`config.mk`:
```
export PLATFORM = asap7
export DESIGN_NAME = phaser_prog
export DESIGN_NICKNAME = d
export VERILOG_FILES = /design/src/rtl/phaser_prog.sv
export SDC_FILE = /design/constraint.sdc
export NUM_CORES = 1
export LEC_CHECK = 0
export BUFFER_PORTS_ARGS = -buffer_cell BUFx4_ASAP7_75t_R
export CAP_MARGIN = 20
export CORE_MARGIN = 1
export CORE_UTILIZATION = 45
export CORNER = TC
export CTS_BUF_LIST = BUFx8_ASAP7_75t_R
export DETAILED_ROUTE_END_ITERATION = 16
export GPL_TIMING_DRIVEN = 1
export PLACE_DENSITY = 0.67
export RECOVER_POWER = 100
export SYNTH_ARGS = -nofsm -noshare
export SYNTH_HDL_FRONTEND = slang
export SYNTH_SLANG_ARGS = --single-unit
```
`constraint.sdc`:
```
# times in ps, capacitances in fF
create_clock -name clk -period 380 [get_ports clk]
set_input_delay 38 -clock clk [delete_from_list [all_inputs] [get_ports clk]]
set_output_delay 38 -clock clk [all_outputs]
set_load 1 [all_outputs]
```
`src/rtl/phaser_prog.sv`:
```
// Programmable PHI2 generator for a 65C02: stretchable low/high phases, a run/stop
// point in the low phase, wait-state extension of the high phase and bus-control strobes.
module phaser_prog #(
  parameter int CNT_W = 4,
  parameter int EXT_W = 2
) (
  input  logic             clk,
  input  logic             resetn,
  input  logic             run,
  input  logic [CNT_W-1:0] lo_len,
  input  logic [CNT_W-1:0] hi_len,
  input  logic [EXT_W-1:0] ext_cnt,
  input  logic             ext_hold,
  output logic             cphi2,
  output logic             stopped,
  output logic             latch_ad,
  output logic             setup_cs,
  output logic             release_wr,
  output logic             release_cs,
  output logic [CNT_W-1:0] phase_cnt
);

  typedef enum logic [1:0] {
    LOW  = 2'd0,
    HIGH = 2'd1,
    EXT  = 2'd2
  } state_t;

  localparam logic [CNT_W-1:0] MIN_LEN = CNT_W'(3);
  localparam logic [CNT_W-1:0] ONE     = CNT_W'(1);
  localparam logic [CNT_W-1:0] TWO     = CNT_W'(2);

  state_t           st, nxt_st;
  logic [CNT_W-1:0] cnt, nxt_cnt, len_l, len_h;
  logic [EXT_W-1:0] ext_r, nxt_ext, ext_dec;
  logic             latch_len, nxt_stopped, nxt_ad, nxt_wr, nxt_cs;

  function automatic logic [CNT_W-1:0] clamp_len(input logic [CNT_W-1:0] v);
    return (v < MIN_LEN) ? MIN_LEN : v;
  endfunction

  // NOTE: every signal gets a default before the case so no path leaves one unassigned (no latches).
  always_comb begin
    nxt_st      = st;
    nxt_cnt     = cnt;
    nxt_ext     = ext_r;
    latch_len   = 1'b0;
    nxt_stopped = 1'b0;
    nxt_ad      = 1'b0;
    nxt_wr      = 1'b0;
    nxt_cs      = 1'b0;
    ext_dec     = (ext_r != '0) ? ext_r - EXT_W'(1) : '0;

    case (st)
      LOW: begin
        if (cnt == ONE && !run) begin
          nxt_stopped = 1'b1;
        end else if (cnt == ONE) begin
          nxt_cnt = TWO;
          nxt_ad  = 1'b1;
        end else if (cnt == len_l - ONE) begin
          nxt_st  = HIGH;
          nxt_cnt = '0;
        end else begin
          nxt_cnt = cnt + ONE;
        end
      end
      HIGH: begin
        if (cnt == '0) nxt_ext = ext_cnt;
        if (cnt == len_h - ONE) begin
          nxt_st    = LOW;
          nxt_cnt   = '0;
          nxt_cs    = 1'b1;
          latch_len = 1'b1;
        end else if (cnt == len_h - TWO) begin
          if (ext_r != '0 || ext_hold) begin
            nxt_st = EXT;
          end else begin
            nxt_cnt = len_h - ONE;
            nxt_wr  = 1'b1;
          end
        end else begin
          nxt_cnt = cnt + ONE;
        end
      end
      EXT: begin
        // Exit decision uses the post-decrement count so ext_cnt adds exactly ext_cnt clks.
        nxt_ext = ext_dec;
        if (ext_dec == '0 && !ext_hold) begin
          nxt_st  = HIGH;
          nxt_cnt = len_h - ONE;
          nxt_wr  = 1'b1;
        end
      end
      default: begin
        nxt_st  = LOW;
        nxt_cnt = '0;
        nxt_ext = '0;
      end
    endcase
  end

  // NOTE: state registers use non-blocking assignments so all of them update together on the edge.
  always_ff @(posedge clk) begin
    if (!resetn) begin
      st         <= LOW;
      cnt        <= '0;
      ext_r      <= '0;
      len_l      <= clamp_len(lo_len);
      len_h      <= clamp_len(hi_len);
      cphi2      <= 1'b0;
      stopped    <= 1'b0;
      latch_ad   <= 1'b0;
      setup_cs   <= 1'b0;
      release_wr <= 1'b0;
      release_cs <= 1'b0;
    end else begin
      st         <= nxt_st;
      cnt        <= nxt_cnt;
      ext_r      <= nxt_ext;
      cphi2      <= (nxt_st == HIGH) || (nxt_st == EXT);
      stopped    <= nxt_stopped;
      latch_ad   <= nxt_ad;
      setup_cs   <= nxt_ad;
      release_wr <= nxt_wr;
      release_cs <= nxt_cs;
      if (latch_len) begin
        len_l <= clamp_len(lo_len);
        len_h <= clamp_len(hi_len);
      end
    end
  end

  assign phase_cnt = cnt;

endmodule

```
# After elaboration in Yosys (flattened, before gate mapping)

Cells that the tools add are included.

Output and inout bits: 10
Logic and storage cells: 80
Flip-flop bits (word level): 21
Input port bits: 14

Magnitude comparators: 2
Bitwise gates (word level): 2
Reduce and logical (&&, ||, !) cells: 14
$add $sub $neg: 5
Equal/unequal tests: 13
Multiplexer cells: 34

Operator list:

| kind                                                | count |
|---|---|
| 2-to-1 mux 4 bit                                    | 13 |
| 2-to-1 mux 2 bit                                    | 9 |
| equality test 4 bit                                 | 3 |
| case mux 2 bit (3 select lines)                     | 2 |
| case mux 4 bit (3 select lines)                     | 1 |
| < comparator 4 x 2 -> 1 bit, second input constant  | 2 |
| 2-to-1 mux 1 bit                                    | 8 |
| subtractor 4 x 1 -> 4 bit, second input constant    | 2 |
| != test 2 bit, second input constant                | 3 |
| adder 4 x 1 -> 4 bit, second input constant         | 1 |
| equality test 2 x 1 -> 1 bit, second input constant | 2 |
| equality test 2 bit, second input constant          | 2 |
| equality test 4 x 1 -> 1 bit, second input constant | 1 |
| logical NOT 2 bit                                   | 2 |
| logical NOT 4 bit                                   | 1 |
| != test 4 bit, second input constant                | 1 |
| AND reduction 2 bit                                 | 2 |
| subtractor 4 x 2 -> 4 bit, second input constant    | 1 |
| AND reduction 3 bit                                 | 1 |
| OR reduction 3 bit                                  | 1 |
| logical AND 1 bit                                   | 2 |
| logical NOT 1 bit                                   | 2 |
| logical OR 1 bit                                    | 2 |
| != test 2 x 1 -> 1 bit, second input constant       | 1 |
| other kinds (4)                                     | 5 |

# Depth between registers and ports, before layout

Depth after elaboration: 8
Mapped depth: 8
Depth with buffers taken out: 6

# Worst setup path after synthesis

OpenSTA, ideal clock, no wires.

Path type: reg2reg
From: register cnt[3] (netlist: phase_cnt[3])
To: register cnt[1] (netlist: phase_cnt[1])
Required time: 359.7 ps
Stages on the path, launching flop included: 9
Period minus slack after synthesis: 286.3 ps
Library setup time: 20.3 ps
Path slack: 93.7 ps
Path buffers: 2
Data arrival time: 266.1 ps
Cell sequence: DFFHQNx1 -> BUFx6f -> XNOR2x1 -> OR4x1 -> NAND3x1 -> AO21x1 -> BUFx3 -> AND3x1 -> AO221x2

Cells in the longest elaborated chain, start to end: 5
Elaborated cells on any way between the ends: 14
Those cells by class: eq/ne: 6; mux: 6; reduce/logical: 2

Ends and longest elaborated chain:

| item                            | line | text |
|---|---|---|
| from (decl)                     | 34   | `logic [CNT_W-1:0] cnt, nxt_cnt, len_l, len_h;` |
| from (signal assigned)          | 119  | `cnt <= nxt_cnt;` |
| equality test 4 bit             | 61   | `end else if (cnt == len_l - ONE) begin` |
| 2-to-1 mux 4 bit                | 61   |  |
| 2-to-1 mux 4 bit                | 58   | `end else if (cnt == ONE) begin` |
| 2-to-1 mux 4 bit                | 56   | `if (cnt == ONE && !run) begin` |
| case mux 4 bit (3 select lines) | 54   | `case (st)` |

Several ways; a longest one is shown, not always the timed one. The select of a mux whose other input is x is not followed.
A chain may end at the register's enable or synchronous reset.

# Worst setup path after layout

From: register cnt[0] (netlist: phase_cnt[0])
To: register cnt[1] (netlist: phase_cnt[1])

Cells in the longest elaborated chain, start to end: 5
Elaborated cells on any way between the ends: 15
Those cells by class: add/sub: 1; eq/ne: 6; mux: 6; reduce/logical: 2

Ends and longest elaborated chain:

| item                                                               | line |
|---|---|
| adder 4 x 1 -> 4 bit / equality test 4 bit (equally long branches) | 65, 83, 61 |
| 2-to-1 mux 4 bit                                                   | 61 |
| 2-to-1 mux 4 bit                                                   | 58 |
| 2-to-1 mux 4 bit                                                   | 56 |
| case mux 4 bit (3 select lines)                                    | 54 |

Several ways; a longest one is shown, not always the timed one. The select of a mux whose other input is x is not followed.

==> out/qor.txt <==
Average wire per standard cell - 1.54 um
Ys flop type - DFFHQNx1
Final wirelength - 370 um
Max transition margin - 0.687
ANT nets after route - 0
RSZ-0062 raised after global routing - no
Setup Skew - 2.10 ps
CTS Sinks - 21
Req. time, crit path - 413 ps
Synthesized instance count - 175
XOR/XNOR Fraction of Synth Area - 0.0986
All-Layer GR Usage - 0.0605
Clock Latency Late Sink - 45 ps
Min-Delay Path Class - input pin to flop
Clk slew on worst S/H paths - 16 ps
Number of global-route vias before repair - 1,390
Crit Path Max Fanout - 10
Post-synthesis adder-cell area fraction - 0
CP startpoint kind - flop
Hold Startpoint - run
LEAKAGE - 0.0221 uW
Critical path capture point type - flop
Syn Std Cell Area - 21.6 um^2
Buffer count from post-CTS setup fixing - 0
Max-slew violations - 0
Worst Setup Path Type - flop to flop
Core box area - 46.3 um^2
Starting density of the core - 0.466
Max Root-Sink Buffers - 2
Cell count after placement - 237
Synth-to-Final Area Change - 15.0%
Max-cap viol count - 0
Die Area - 79.7 um^2
Wire length on M2 - 147 um
Routed vias - 1,539
Minimum clock period - 328 ps
R2R Path Start - phase_cnt[0]
Switch Pwr - 95.3 uW
Tightest Pin Transition - 100 ps
DR pass1 iterations - 3
Row count - 25
M4 Wirelength - 36 um
GRT overflow - 0
Largest net degree at the start of global routing - 17
1st-iter DRT viols - 68
IO buf count - 23
Worst Path Arrival - 361 ps
F_max - 3050 MHz
Post-synthesis compound-gate area fraction - 0.255
Final Hold Vio Count - 0
N_diodes - 0
P_int - 182 uW
Power per cell area - 11,200 nW/um^2
Clock root buffer - BUFx8
Fillers - 258
Die Span X - 8.93 um
First-pass GRT wire length - 624 um
Final setup fails - 0
Vias/cell - 6.39
Syn nets - 189
Fin cells - 241
Final #Nets - 206
Synth Warn # - 1
Drc violations - 0
Async SR Flop Fraction - 0
TritonCTS clock tree - done
H-tree levels - 1
Dpl hpwl - 286 um
Placer Congestion - 0.524
Largest family of logic cells by synthesized area - simple AND/OR/NAND/NOR gates
Simple-gate share of the synthesized area - 0.270
Switching share of power - 0.344
Total negative slack - 0 ps
Max IR drop VDD - 3.41 mV
Critical path origin - phase_cnt[0]
Status - completed
Sequential share of the synthesized area - 0.284
Clock power frac - 0.173
Post-Syn Area per Cell - 0.123 um^2
Die outline height - 8.93 um
Gate power share - 0.457
TritonCTS buffer count - 3
Proportion of layout cells with a drive suffix above 1 - 0.429
Post-CTS sizing - 0
Seq pwr share - 0.369
Post-synthesis register bit count - 21
Distinct cell type count after synthesis - 29
Post-route clock period utilization - 0.863
Hold_buf cts - 0
M3 routed wirelength - 182 um
IO Pins - 24
kinds of logic after synthesis:
family                    count (synthesis)
buffers and inverters                    31
and+or+nand+nor                          64
DFF                                      21
xor gates and xnor gates                 13
AOI/OAI and AO/OA                        46
synthesized netlist by cell type, types with 2 or more instances:
| library cell | n | area share |
|---|---|---|
| DFFHQNx1 | 21 | 0.28 |
| NAND2x1 | 20 | 0.081 |
| INVx1 | 18 | 0.036 |
| OA21x2 | 15 | 0.071 |
| AND2x2 | 11 | 0.045 |
| OA211x2 | 11 | 0.059 |
| OR3x1 | 10 | 0.041 |
| AND3x1 | 8 | 0.032 |
| AO21x1 | 7 | 0.028 |
| BUFx3 | 6 | 0.024 |
| XNOR2x2 | 6 | 0.045 |
| NOR2x1 | 5 | 0.020 |
| AO32x1 | 4 | 0.022 |
| XOR2x2 | 4 | 0.030 |
| BUFx6f | 3 | 0.020 |
| OA31x2 | 3 | 0.030 |
| OR2x2 | 3 | 0.012 |
| OR4x1 | 3 | 0.014 |
| XNOR2x1 | 3 | 0.024 |
| AO221x2 | 2 | 0.015 |
| BUFx2 | 2 | 0.0068 |
| INVx2 | 2 | 0.0054 |
| NAND3x1 | 2 | 0.015 |
placed cells by master, fill, tap and decap left out, types with 5 or more instances in the layout:
master    netlist  layout
OA211x2        11      11
NOR2x1          5       5
BUFx4           0      23
NAND2x1        20      20
AND3x1          8       8
DFFHQNx1       21      21
OA21x2         15      15
OR3x1          10      10
AND2x2         11      11
INVx1          18      21
AO21x1          7       7
XNOR2x2         6       6
area by class of cell:
cell class / instances / area [um^2] / area share
multi-input combinational: 123 / 13.5 / 0.542
sequential: 21 / 6.12 / 0.247
timing repair buffer: 23 / 2.35 / 0.0945
tap: 50 / 1.46 / 0.0587
inverter: 20 / 0.875 / 0.0352
clock buffer: 3 / 0.525 / 0.0211
clock inverter: 1 / 0.0437 / 0.00176
critical path, cell delays in order (launching register included):
cell and delay [ps]:
DFFHQNx1 85, INVx1 45, AND5x1 56, AO32x1 33, AO21x1 42, AND3x1 31, AO221x2 21
stage by stage:
stage | utilization | cell area [um^2] | hold slack [ps] | power, uW | worst slack, ps
finish | 0.536 | 24.8 | 18.2 | 277 | 52.0
global route | 0.536 | 24.8 | 17.7 | 286 | 41.6
CTS | 0.537 | 24.9 | 18.1 | 278 | 60.3
detailed placement | 0.525 | 24.3 | 66.8 | 231 | 59.4
global placement | 0.525 | 24.3 | 66.6 | 231 | 61.6
floorplan | - | 21.6 | 39.9 | 217 | 93.7
path summary, 6_finish.rpt:
kind / cells after the start / slack [ps] / to
max: 6 / 52 / phase_cnt[1]
min: 2 / 18 / setup_cs
max reg2reg: 6 / 52 / phase_cnt[1]
min reg2reg: 2 / 77 / len_l[3]
per-layer routing:
layer | up-vias | track usage | part of all wire
M6 | 0 | 0 | 0
M1 | 628 | - | -
M4 | 8 | 0.0241 | 0.097
M3 | 89 | 0.122 | 0.49
M5 | 0 | 0.00934 | 0.011
M2 | 814 | 0.136 | 0.40
M7 | - | 0 | 0
power groups by stage:
| stage | registers (uW) | clock network, uW | logic, uW |
|---|---|---|---|
| floorplan | 88.9 | 0 | 128 |
| global placement | 105 | 0 | 126 |
| detailed placement | 105 | 0 | 127 |
| CTS | 103 | 48.4 | 127 |
| global route | 103 | 50.5 | 132 |
| finish | 102 | 48.0 | 127 |
registers in the layout, indices dropped and copies added (netlist names), 2 cells and up:
signal     count
len_h          4
phase_cnt      4
ext_r          2
st             2
len_l          4
Power figures use the tool's default switching activity.
